$ cat src/rtl/cpu_types_pkg.sv
// Shared CPU types: machine word, halt encoding and fetch-stage state.
package cpu_types_pkg;
  typedef logic [31:0] word_t;

  localparam word_t HALT_INSTR = 32'hFFFF_FFFF;
  localparam word_t WORD_ALIGN = 32'hFFFF_FFFC;

  typedef enum logic [1:0] {
    FETCH  = 2'd0,
    HOLD   = 2'd1,
    HALTED = 2'd2
  } fetch_state_t;
endpackage

$ cat src/rtl/fetch_skid_buf.sv
// One-entry hold register that parks an icache hit while decode is stalled.
module fetch_skid_buf
  import cpu_types_pkg::*;
(
  input  logic  CLK,
  input  logic  RST,
  input  logic  load,
  input  logic  clear,
  input  word_t din,
  output word_t dout
);
  word_t data_q;

  // Clear wins over load so a redirect always drops the parked word.
  always_ff @(posedge CLK) begin
    if (RST || clear) data_q <= '0;
    else if (load)    data_q <= din;
  end

  assign dout = data_q;
endmodule

$ cat src/rtl/fetch_unit.sv
// Fetch stage: PC, icache request, one-entry stall buffer and redirect handling.
// Optional halt detection is compiled in with `define FETCH_HALT_DETECT_EN.
module fetch_unit
  import cpu_types_pkg::*;
#(
  parameter word_t PC_INIT = 32'h0000_0000
) (
  input  logic  CLK,
  input  logic  RST,
  output logic  imemREN,
  output word_t imemaddr,
  input  logic  ihit,
  input  word_t imemload,
  input  logic  en,
  input  logic  redirect,
  input  word_t redirect_pc,
  output logic  valid,
  output word_t instr,
  output word_t pc,
  output word_t pc_plus_4,
  output logic  halted
);
  fetch_state_t state_q, state_d;
  word_t        pc_q, pc_d, hold_q, cur_instr;
  logic         hold_load, hold_clr, cur_valid, xfer;

  fetch_skid_buf u_hold (
    .CLK   (CLK),
    .RST   (RST),
    .load  (hold_load),
    .clear (hold_clr),
    .din   (imemload),
    .dout  (hold_q)
  );

  always_comb begin
    state_d   = state_q;
    pc_d      = pc_q;
    imemREN   = 1'b0;
    cur_valid = 1'b0;
    cur_instr = '0;
    halted    = 1'b0;
    hold_load = 1'b0;
    hold_clr  = 1'b0;

    case (state_q)
      FETCH: begin
        imemREN   = 1'b1;
        cur_valid = ihit;
        cur_instr = imemload;
        if (ihit && !en && !redirect) begin
          hold_load = 1'b1;
          state_d   = HOLD;
        end
      end
      HOLD: begin
        cur_valid = 1'b1;
        cur_instr = hold_q;
      end
`ifdef FETCH_HALT_DETECT_EN
      HALTED: halted = 1'b1;
`endif
      default: ;
    endcase

    xfer = cur_valid && en && !redirect;
    if (xfer) begin
      pc_d    = pc_q + 32'd4;
      state_d = FETCH;
`ifdef FETCH_HALT_DETECT_EN
      if (cur_instr == HALT_INSTR) state_d = HALTED;
`endif
    end

    // Redirect squashes whatever is in flight or parked.
    if (redirect) begin
      cur_valid = 1'b0;
      pc_d      = redirect_pc & WORD_ALIGN;
      state_d   = FETCH;
      hold_clr  = 1'b1;
    end

    valid = cur_valid;
    instr = cur_instr;
    if (RST) begin
      imemREN = 1'b0;
      valid   = 1'b0;
      instr   = '0;
      halted  = 1'b0;
    end
  end

  always_ff @(posedge CLK) begin
    if (RST) begin
      state_q <= FETCH;
      pc_q    <= PC_INIT;
    end else begin
      state_q <= state_d;
      pc_q    <= pc_d;
    end
  end

  assign imemaddr  = pc_q;
  assign pc        = RST ? '0 : pc_q;
  assign pc_plus_4 = RST ? '0 : pc_q + 32'd4;
endmodule

$ cat config.mk
export PLATFORM = ihp-sg13g2
export DESIGN_NAME = fetch_unit
export DESIGN_NICKNAME = d
export VERILOG_FILES = /design/src/rtl/cpu_types_pkg.sv /design/src/rtl/fetch_skid_buf.sv /design/src/rtl/fetch_unit.sv
export SDC_FILE = /design/constraint.sdc
export NUM_CORES = 1
export LEC_CHECK = 0
export BUFFER_PORTS_ARGS = -buffer_cell sg13g2_buf_2
export CAP_MARGIN = 25
export CORE_ASPECT_RATIO = 0.5
export CORE_MARGIN = 20
export CORE_UTILIZATION = 56
export DETAILED_ROUTE_END_ITERATION = 10
export PLACE_DENSITY = 0.89
export RECOVER_POWER = 100
export SETUP_SLACK_MARGIN = 0.15
export SLEW_MARGIN = 20
export SYNTH_ARGS = -nofsm -noshare
export SYNTH_HDL_FRONTEND = slang
export SYNTH_SLANG_ARGS = --single-unit
export TNS_END_PERCENT = 5
$ cat constraint.sdc
create_clock -name CLK -period 2.59 [get_ports CLK]
set_clock_uncertainty 0.05 [all_clocks]
set_input_delay 0.259 -clock CLK [delete_from_list [all_inputs] [get_ports CLK]]
set_output_delay 0.259 -clock CLK [all_outputs]
set_load 0.02 [all_outputs]
==> flow_summary_export.csv, run 1 <==
group,metric,value,unit
timing,final.setup.tns,0,ns
synthesis,syn_area_per_cell,13.2,um2
synthesis,yosys_warnings,1,
global_route,grt_pass1_vias,4796,
pwr,p_sw,0.000585,W
clock_network,clk_path_buf_depth,2,
clock_network,ctsResizeCount,0,
routing,routed.top_layer,"Metal4",
finish,drive_above_1_share,9.65,%
global_route,grt_pass1_wl,31.6,mm
place,place_congestion,0.589,
status,outcome,"finished with violations",
timing,worst_slack,0.252,ns
critical_path,start_kind,"register",
pwr,leakage,263,nW
routing,wl_metal2,12.1,mm
place,placedCellCount,887,
clock_network,cts_tree,"done",
finish,multi_input_area,4540,um2
critical_path,cp-end-kind,"output pin",
routing,vias,4992,
timing,tightest_slew,0.497,ns
critical_path,crit_fanout,8,
synthesis,synth_top_area_cell,"dfrbpq_1",
pwr,total_power,0.00299,W
hold_path,hold_class,"in -> reg",
pwr,clkPwrFrac,42.6,%
flow_run,maxCapViolations,0,
die,die_y,127,um
timing,drv_fanout,1,
critical_path,arrival,2.03,ns
global_route,grt_max_degree,17,
routing,routed_via_density,5.47,
finish,fin_nets,982,
synthesis,yosys.area_share.simple,32.1,%
synthesis,synth_comb_area_leader,"simple AND/OR/NAND/NOR gates",
timing,setup_viol,0,
finish,final_area,11000,um2
pwr,p_comb_share,10.8,%
synthesis,synth_compound_area_share,13.3,%
routing,wl_per_cell,23.0,um
place,pre_cts_ws,0.564,ns
clock_network,clk_latency,0.29,ns
clock_network,numCtsBuffers,17,
global_route,grtUsageTotal,10.1,%
synthesis,postSynthCellCount,639,
synthesis,synthXorXnorAreaFrac,8.11,%
critical_path,crit_required,2.28,ns
finish,diodes,0,
routing,metal3_length,8.25,mm
global_route,grt_antenna_before_repair,0,
synthesis,synth_top_area_share,36.7,%
global_route,overflow,0,
synthesis,yosys_register_bits,63,
routing,wl_metal4,701,um
finish,areaGrowthSynthToFinish,30.3,%
die,die_w,213,um
synthesis,synth.distinct_cells,33,
die,rows,22,
clock_network,cts.sinks,63,
clock_network,htreeDepth,4,
synthesis,muxShareOfSynthArea,0.862,%
timing,fmax,428,MHz
synthesis,yosysSeqAreaShare,36.7,%
die,ios,200,
timing,finalHoldViolCount,0,
routing,first_iter_violations,236,
pwr,seqPwrFrac,46.6,%
timing,rsz0062_at_grt,"false",
die,dieArea,27000,um2
finish,regArea,3090,um2
routing,route.detailed.drc,0,
pwr,power_density,272,nW/um2
timing,period_share,90.3,%
pwr,peakVddDrop,0.00823,V
timing,slew_headroom,80.2,%
routing,final_antenna_net_count,0,
die,fp.coreArea,14400,um2
status,violations,"max-fanout violations",
clock_network,cts-root-buf,"buf_8",
place,io_buffers,190,
routing,firstDrtPassIters,5,
finish,fillCellCount,727,
pwr,switching_share,19.6,%
synthesis,synth.area.top_cells,"dfrbpq_1 (37%), nand2_1 (11%), a21oi_1 (9.9%)",
routing,drt_wl_total,21.0,mm
pwr,intPower,0.00240,W
critical_path,crit_type,"reg -> out",
die,nWellTaps,0,
place,place_area,10400,um2
finish,fin_cells,912,
clock_network,path_clk_slew,0.03,ns
timing,slew_violations,0,
timing,layout_min_cycle_time,2.34,ns
synthesis,syn_area,8420,um2
die,start_util,58.6,%
place,dp_hpwl,17.2,mm
==> cell usage after synthesis <==
master    number
and4_1         3
xnor2_1       31
or3_1          7
xor2_1        16
o21ai_1       28
nor2b_2        1
and2_1         4
buf_4          5
nor2_1        50
a21oi_2        1
or4_1          3
buf_2         10
nand3_1       13
nor2_2         1
nand2b_1      33
buf_8          3
tiehi          1
nor4_2         3
buf_1         55
inv_1         11
nand2_1      126
buf_16         1
nor3_1        14
tielo          1
nand3b_1       1
a21oi_1       92
nor2b_1       24
mux2_1         4
dfrbpq_1      63
nand4_1       11
nor4_1        18
or2_1          4
a21o_1         1
==> critical path, cell delays in order, from the launching register on <==
cell	delay, ns
dfrbpq_1	0.28
nand4_1	0.19
nor2_1	0.35
nand3_1	0.33
buf_1	0.21
or3_1	0.17
a21oi_1	0.09
buf_2	0.12
==> power groups by stage <==
stage               Clock (W)  Combinational, W  Sequential (W)
floorplan                   0          0.000199         0.00140
global placement            0          0.000335         0.00140
detailed placement          0          0.000342         0.00140
CTS                   0.00129          0.000344         0.00139
global route          0.00132          0.000356         0.00140
finish                0.00127          0.000324         0.00139
==> layout by cell type (no fill, tap or decap), types with 14 or more instances in the layout <==
cell type | netlist | routed
tiehi | 1 | 63
xnor2_1 | 31 | 31
nor3_1 | 14 | 14
a21oi_1 | 92 | 92
buf_1 | 55 | 192
buf_2 | 10 | 69
o21ai_1 | 28 | 28
nor2b_1 | 24 | 24
dfrbpq_1 | 63 | 63
nor4_1 | 18 | 21
nand2_1 | 126 | 126
nor2_1 | 50 | 51
xor2_1 | 16 | 16
nand2b_1 | 33 | 33
buf_16 | 1 | 16
==> logic make-up after synthesis <==
logic type                Yosys count
DFF                                63
xor gates and xnor gates           47
AOI/OAI and AO/OA                 122
other                               2
and+or+nand+nor                   316
muxes                               4
buffers and inverters              85
==> flip-flops by register name, summed over array words and instances (netlist names) <==
| name | count |
|---|---|
| u_hold.dout | 32 |
| imemaddr | 30 |
| state_q | 1 |
==> path summary, 6_finish.rpt <==
check	from	end	slack, ns	depth (start not counted)
hold / removal	redirect_pc[17]	imemaddr[17]$_SDFFE_PP0P_	0.09	3
setup reg to reg	imemaddr[10]$_SDFFE_PP0P_	imemaddr[25]$_SDFFE_PP0P_	0.81	7
setup / recovery	imemaddr[2]$_SDFFE_PP0P_	pc_plus_4[28]	0.25	7
hold reg to reg	u_hold.dout[16]$_SDFFE_PP0P_	u_hold.dout[16]$_SDFFE_PP0P_	0.25	2
==> what timing repair did <==
action	4_1_cts	5_1_grt
setup endpoints to repair	0	5
hold buffers	0	0
setup buffers	0	7
hold endpoints to repair	0	0
==> layer usage <==
metal | track usage (%) | vias up
Metal3 | 14.4 | 152
Metal1 | - | 2619
Metal4 | 0 | 0
Metal2 | 27.6 | 2221
Metal5 | 0 | -
==> layout make-up <==
type / count / area share [%]
clock inverters: 1 / 0.0496
flip-flops and latches: 63 / 28.1
clock buffers: 17 / 6.83
repair buffers: 261 / 18.4
inverters: 11 / 0.546
tie cells: 70 / 4.63
multi-input cells: 489 / 41.4
==> through the flow <==
stage	utilization, %	hold slack [ns]
5_1_grt	76.3	0.0662
6_report	76.3	0.0908
3_3_place_gp	72.5	0.236
4_1_cts	77.8	0.0664
3_5_place_dp	72.5	0.243
2_1_floorplan	-	0.227
No activity file was read; power rests on OpenSTA's default activity.
==> inputs of run 2 (changes only) <==
--- a/config.mk
+++ b/config.mk
@@ -9,9 +9,9 @@
 export CAP_MARGIN = 25
 export CORE_ASPECT_RATIO = 0.5
 export CORE_MARGIN = 20
-export CORE_UTILIZATION = 56
+export CORE_UTILIZATION = 47
 export DETAILED_ROUTE_END_ITERATION = 10
-export PLACE_DENSITY = 0.89
+export PLACE_DENSITY = 0.79
 export RECOVER_POWER = 100
 export SETUP_SLACK_MARGIN = 0.15
 export SLEW_MARGIN = 20
==> constraint.sdc (replaced) <==
create_clock -name CLK -period 2 [get_ports CLK]
set_clock_uncertainty 0.05 [all_clocks]
set_input_delay 0.2 -clock CLK [delete_from_list [all_inputs] [get_ports CLK]]
set_output_delay 0.2 -clock CLK [all_outputs]
set_load 0.02 [all_outputs]
==> run 2 against run 1 <==
Effect of this change:
- the flow still finishes with violations (max-fanout violations)
- sequential share of layout area down 0.51 points
- register-to-register slack got worse by 0.38 ns
- total power up 30%
==> flow_summary_export.csv, run 2 (synthesized netlist as in run 1, its figures left out) <==
group,metric,value,unit
status,outcome,"finished with violations",
status,violations,"max-fanout violations",
finish,fillCellCount,998,
routing,final_antenna_net_count,0,
timing,drv_fanout,1,
finish,largest_register_ff_count,32,
timing,finalHoldViolCount,0,
routing,routed_via_density,5.48,
place,dp_hpwl,18.0,mm
pwr,leakage,411,nW
critical_path,crit_fanout,7,
place,pre_cts_ws,0.328,ns
hold_path,holdPathStages,3,
timing,slew_headroom,75.1,%
routing,drt_wl_total,22.0,mm
critical_path,r2r_start,"imemaddr[10]$_SDFFE_PP0P_",
routing,first_iter_violations,269,
critical_path,crit_required,1.75,ns
critical_path,crit_type,"reg -> out",
place,io_buffers,190,
global_route,grt_antenna_before_repair,0,
pwr,p_sw,0.000771,W
die,rows,24,
clock_network,cts-root-buf,"buf_8",
clock_network,hold_buffers,0,
clock_network,path_clk_slew,0.03,ns
global_route,grt_max_degree,17,
finish,fin_nets,1004,
timing,worst_slack,0.127,ns
clock_network,cts_tree,"done",
flow_run,maxCapViolations,0,
critical_path,arrival,1.62,ns
finish,diodes,0,
pwr,switching_share,19.8,%
place,place_congestion,0.544,
clock_network,numCtsBuffers,17,
finish,final_area,11200,um2
die,die_w,229,um
pwr,clkPwrFrac,42.5,%
finish,drive_above_1_share,13.2,%
timing,hold_ws,0.0343,ns
die,ios,200,
timing,setup_viol,0,
routing,route.detailed.drc,0,
clock_network,clk_latency,0.29,ns
finish,layout_common_cells,"buf_1 (195), nand2_1 (125), a21oi_1 (92), buf_2 (86), tiehi (63)",
timing,period_share,93.7,%
place,placedCellCount,899,
place,place_area,10500,um2
pwr,p_comb_share,11.2,%
finish,fin_cells,934,
critical_path,worstRegToRegCells,7,
timing,tightest_slew,0.625,ns
hold_path,hold_class,"in -> reg",
critical_path,start_kind,"register",
die,fp.coreArea,17100,um2
timing,slew_violations,0,
hold_path,whs_endpoint,"u_hold.dout[8]$_SDFFE_PP0P_",
timing,layout_min_cycle_time,1.87,ns
critical_path,cp-end-kind,"output pin",
clock_network,htreeDepth,4,
finish,final_common_cell,"buf_1",
pwr,seqPwrFrac,46.3,%
die,dieArea,30900,um2
critical_path,ff2ff_setup_slack,0.43,ns
timing,final.setup.tns,0,ns
global_route,grtUsageTotal,9.24,%
routing,wl_per_cell,23.6,um
pwr,power_density,346,nW/um2
routing,vias,5116,
global_route,grt_pass1_wl,33.0,mm
critical_path,r2r_end,"imemaddr[31]$_SDFFE_PP0P_",
pwr,intPower,0.00312,W
pwr,peakVddDrop,0.00722,V
die,die_y,135,um
finish,areaGrowthSynthToFinish,33.4,%
die,start_util,49.2,%
clock_network,cts.sinks,63,
timing,fmax,534,MHz
global_route,overflow,0,
clock_network,clk_path_buf_depth,2,
timing,rsz0062_at_grt,"true",
hold_path,min_from,"imemload[8]",
global_route,grt_pass1_vias,4959,
die,nWellTaps,0,
routing,firstDrtPassIters,4,
run 2: changes by cell type in the layout (fill, tap and decap cells not counted), moves of 2 or more:
cell / before / now
buf_4: 0 / 2
nor4_1: 21 / 19
nor4_2: 0 / 2
buf_1: 192 / 195
buf_2: 69 / 86
dfrbpq_1: 63 / 54
dfrbpq_2: 0 / 9
run 2: cell type report:
class | count | area [um2] | area share (%)
flip-flops and latches | 63 | 3100 | 27.6
clock inverters | 1 | 5.44 | 0.0485
clock buffers | 17 | 749 | 6.67
repair buffers | 283 | 2220 | 19.8
inverters | 11 | 59.9 | 0.533
tie cells | 70 | 508 | 4.52
multi-input cells | 489 | 4580 | 40.8
run 2: worst max path at each step:
stage | startpoint | end | slack [ns]
2_1_floorplan | imemaddr[8]$_SDFFE_PP0P_ | pc_plus_4[27] | 0.42
3_3_place_gp | imemaddr[10]$_SDFFE_PP0P_ | imemaddr[31]$_SDFFE_PP0P_ | 0.34
3_5_place_dp | imemaddr[10]$_SDFFE_PP0P_ | imemaddr[31]$_SDFFE_PP0P_ | 0.33
4_1_cts | imemaddr[3]$_SDFFE_PP0P_ | pc_plus_4[15] | 0.11
5_1_grt | imemaddr[7]$_SDFFE_PP0P_ | pc_plus_4[17] | 0.04
6_report | imemaddr[7]$_SDFFE_PP0P_ | pc_plus_4[17] | 0.13
run 2: power by group through the flow:
stage	combinational (W)	sequential, W	clock, W
6_report	0.000435	0.00180	0.00165
5_1_grt	0.000479	0.00181	0.00173
4_1_cts	0.000455	0.00180	0.00168
3_5_place_dp	0.000452	0.00181	0
3_3_place_gp	0.000444	0.00181	0
2_1_floorplan	0.000257	0.00182	0
run 2: per-stage QoR:
step	power (W)	util, %
floorplan	0.00208	-
global placement	0.00226	61.5
detailed placement	0.00227	61.5
CTS	0.00393	66.3
global route	0.00401	65.6
finish	0.00389	65.6
run 2: per-layer routing:
metal | wire [um] | GRT usage [%] | vias to the layer above
Metal5 | 4 | 0 | -
Metal4 | 772 | 0.0878 | 2
Metal3 | 8370 | 12.6 | 138
Metal1 | - | - | 2666
Metal2 | 12900 | 26.0 | 2310
run 2: worst max-delay path: stages (launching register included):
cell	delay [ns]
dfrbpq_1	0.24
nand2_1	0.21
or2_2	0.22
buf_2	0.12
nor4_1	0.18
xnor2_1	0.11
nor2_1	0.09
buf_1	0.15
run 2: repair_timing:
| action | in CTS | in global routing |
|---|---|---|
| setup buffers | 7 | 10 |
| hold endpoints to repair | 0 | 0 |
| pin swaps | 5 | 8 |
| endpoints found under the setup margin | 19 | 27 |
| resized for setup | 3 | 20 |
==> inputs of run 3 (changes only) <==
--- a/config.mk
+++ b/config.mk
@@ -5,12 +5,12 @@
 export SDC_FILE = /design/constraint.sdc
 export NUM_CORES = 1
 export LEC_CHECK = 0
-export BUFFER_PORTS_ARGS = -buffer_cell sg13g2_buf_2
 export CAP_MARGIN = 25
 export CORE_ASPECT_RATIO = 0.5
 export CORE_MARGIN = 20
-export CORE_UTILIZATION = 47
+export CORE_UTILIZATION = 58
 export DETAILED_ROUTE_END_ITERATION = 10
+export DONT_BUFFER_PORTS = 1
 export PLACE_DENSITY = 0.79
 export RECOVER_POWER = 100
 export SETUP_SLACK_MARGIN = 0.15
==> run 3 against run 2 <==
Effect of this change:
- the run ends with negative hold slack, max-fanout violations unresolved
- total power down 0.95%
- first-iteration DRC count up 4.5%
- worst hold slack worse by 0.043 ns
- register-to-register slack worse by 0.25 ns
- global-route usage up 2.0 points
- die area down 15%
- via count down 4.4%
- cell count down 15%
- combinational power down 11%
- clock-buffer cell count unchanged
- critical endpoint is now pc_plus_4[27]
- largest power group unchanged
==> flow_summary_export.csv, run 3 (synthesized netlist as in run 1, its figures left out) <==
group,metric,value,unit
status,outcome,"finished with violations",
status,violations,"negative hold slack, max-fanout violations",
die,rows,21,
critical_path,cp-end-kind,"output pin",
place,io_buffers,0,
finish,fin_cells,798,
finish,finalCoreUtilization,79.1,%
flow_run,maxCapViolations,0,
pwr,power_density,361,nW/um2
critical_path,ff2ff_setup_slack,0.18,ns
routing,route.detailed.drc,0,
routing,routed_via_density,6.13,
timing,tightest_slew,0.474,ns
timing,rsz0062_at_grt,"true",
finish,areaGrowthSynthToFinish,26.8,%
critical_path,r2r_start,"imemaddr[5]$_SDFFE_PP0P_",
die,start_util,62.4,%
clock_network,clk_path_buf_depth,2,
finish,final_area,10700,um2
global_route,grt_pass1_wl,34.1,mm
timing,slew_violations,0,
timing,setup_viol,0,
timing,slew_headroom,81.1,%
global_route,overflow,0,
place,place_area,8810,um2
timing,fmax,542,MHz
critical_path,worstRegToRegCells,9,
die,dieArea,26300,um2
timing,period_share,92.2,%
timing,final.setup.tns,0,ns
clock_network,cts_tree,"done",
pwr,p_comb_share,10.0,%
finish,drive_above_1_share,5.39,%
critical_path,arrival,1.59,ns
global_route,grt_pass1_vias,4742,
finish,fin_nets,868,
place,dp_hpwl,16.0,mm
pwr,intPower,0.00311,W
hold_path,holdPathStages,2,
finish,layout_common_cells,"nand2_1 (123), a21oi_1 (92), buf_1 (78), tiehi (63), dlygate4sd3_1 (61)",
clock_network,cts.sinks,63,
routing,drt_wl_total,23.0,mm
die,fp.coreArea,13500,um2
die,ios,200,
hold_path,min_from,"redirect",
timing,layout_min_cycle_time,1.84,ns
timing,finalHoldViolCount,2,
finish,largest_register_ff_count,32,
critical_path,r2r_end,"imemaddr[12]$_SDFFE_PP0P_",
timing,hold_ws,-0.00877,ns
hold_path,whs_endpoint,"imemaddr[9]$_SDFFE_PP0P_",
clock_network,htreeDepth,4,
critical_path,start_kind,"register",
critical_path,crit_type,"reg -> out",
clock_network,numCtsBuffers,17,
finish,diodes,0,
pwr,clkPwrFrac,42.9,%
global_route,grtUsageTotal,11.2,%
timing,drv_fanout,1,
global_route,grt_max_degree,97,
hold_path,hold_class,"in -> reg",
die,die_y,125,um
routing,first_iter_violations,281,
pwr,seqPwrFrac,47.1,%
pwr,leakage,253,nW
pwr,p_sw,0.000741,W
global_route,grt_antenna_before_repair,0,
clock_network,cts-root-buf,"buf_8",
die,nWellTaps,0,
pwr,switching_share,19.2,%
routing,firstDrtPassIters,4,
critical_path,crit_fanout,6,
clock_network,path_clk_slew,0.03,ns
place,placedCellCount,709,
routing,vias,4889,
finish,final_common_cell,"nand2_1",
pwr,peakVddDrop,0.00954,V
critical_path,crit_required,1.75,ns
place,place_congestion,0.609,
clock_network,clk_latency,0.29,ns
routing,final_antenna_net_count,0,
die,die_w,210,um
routing,wl_per_cell,28.8,um
## run 3: power groups by stage
stage | clock network (W) | registers, W | logic (W)
2_1_floorplan | 0 | 0.00182 | 0.000257
3_3_place_gp | 0 | 0.00182 | 0.000288
3_5_place_dp | 0 | 0.00182 | 0.000293
4_1_cts | 0.00166 | 0.00181 | 0.000374
5_1_grt | 0.00171 | 0.00182 | 0.000415
6_report | 0.00165 | 0.00181 | 0.000385
## run 3: repair_timing
action / CTS / global route
hold buffers: 61 / 0
setup buffers: 3 / 7
pin swaps: 2 / 5
resized for setup: 9 / 15
setup endpoints to repair: 15 / 22
endpoints found under the hold margin: 55 / 0
## run 3: final cells by class
| type | count | area [um2] |
|---|---|---|
| multi-input combinational | 489 | 4600 |
| sequential | 63 | 3100 |
| fill | 553 | 2820 |
| timing repair buffer | 147 | 1650 |
| clock buffer | 17 | 749 |
| tie | 70 | 508 |
| inverter | 11 | 59.9 |
| clock inverter | 1 | 5.44 |
## run 3: layer usage
metal | global-route usage, % | vias to the layer above | part of all wire, % | wire length [um]
Metal5 | 0 | - | 0.061 | 14
Metal4 | 0.751 | 4 | 5.2 | 1200
Metal2 | 29.1 | 2272 | 54 | 12300
Metal3 | 16.7 | 216 | 41 | 9480
Metal1 | - | 2397 | - | -
## run 3: stage by stage
| step | power [W] | hold slack, ns | worst slack, ns |
|---|---|---|---|
| after CTS | 0.00385 | 0.000336 | 0.104 |
| after global routing | 0.00395 | 0.00582 | 0.0367 |
| after floorplan | 0.00208 | 0.227 | 0.416 |
| final | 0.00385 | -0.00877 | 0.156 |
| after global placement | 0.00211 | 0.235 | 0.367 |
| after detailed placement | 0.00212 | 0.240 | 0.322 |
## run 3: worst max path at each step
| stage | to | start |
|---|---|---|
| floorplan | pc_plus_4[27] | imemaddr[8]$_SDFFE_PP0P_ |
| global placement | pc_plus_4[28] | imemaddr[14]$_SDFFE_PP0P_ |
| detailed placement | pc_plus_4[28] | imemaddr[17]$_SDFFE_PP0P_ |
| CTS | pc_plus_4[28] | imemaddr[20]$_SDFFE_PP0P_ |
| global route | pc_plus_4[27] | imemaddr[21]$_SDFFE_PP0P_ |
| finish | pc_plus_4[27] | imemaddr[21]$_SDFFE_PP0P_ |
## run 3: critical path: stages, from the launching register on
cell and delay (ns):
dfrbpq_1 0.31, nand2_2 0.13, nor4_2 0.14, nand3_1 0.19
buf_4 0.14, buf_1 0.08, nand3b_1 0.10, a21oi_1 0.21
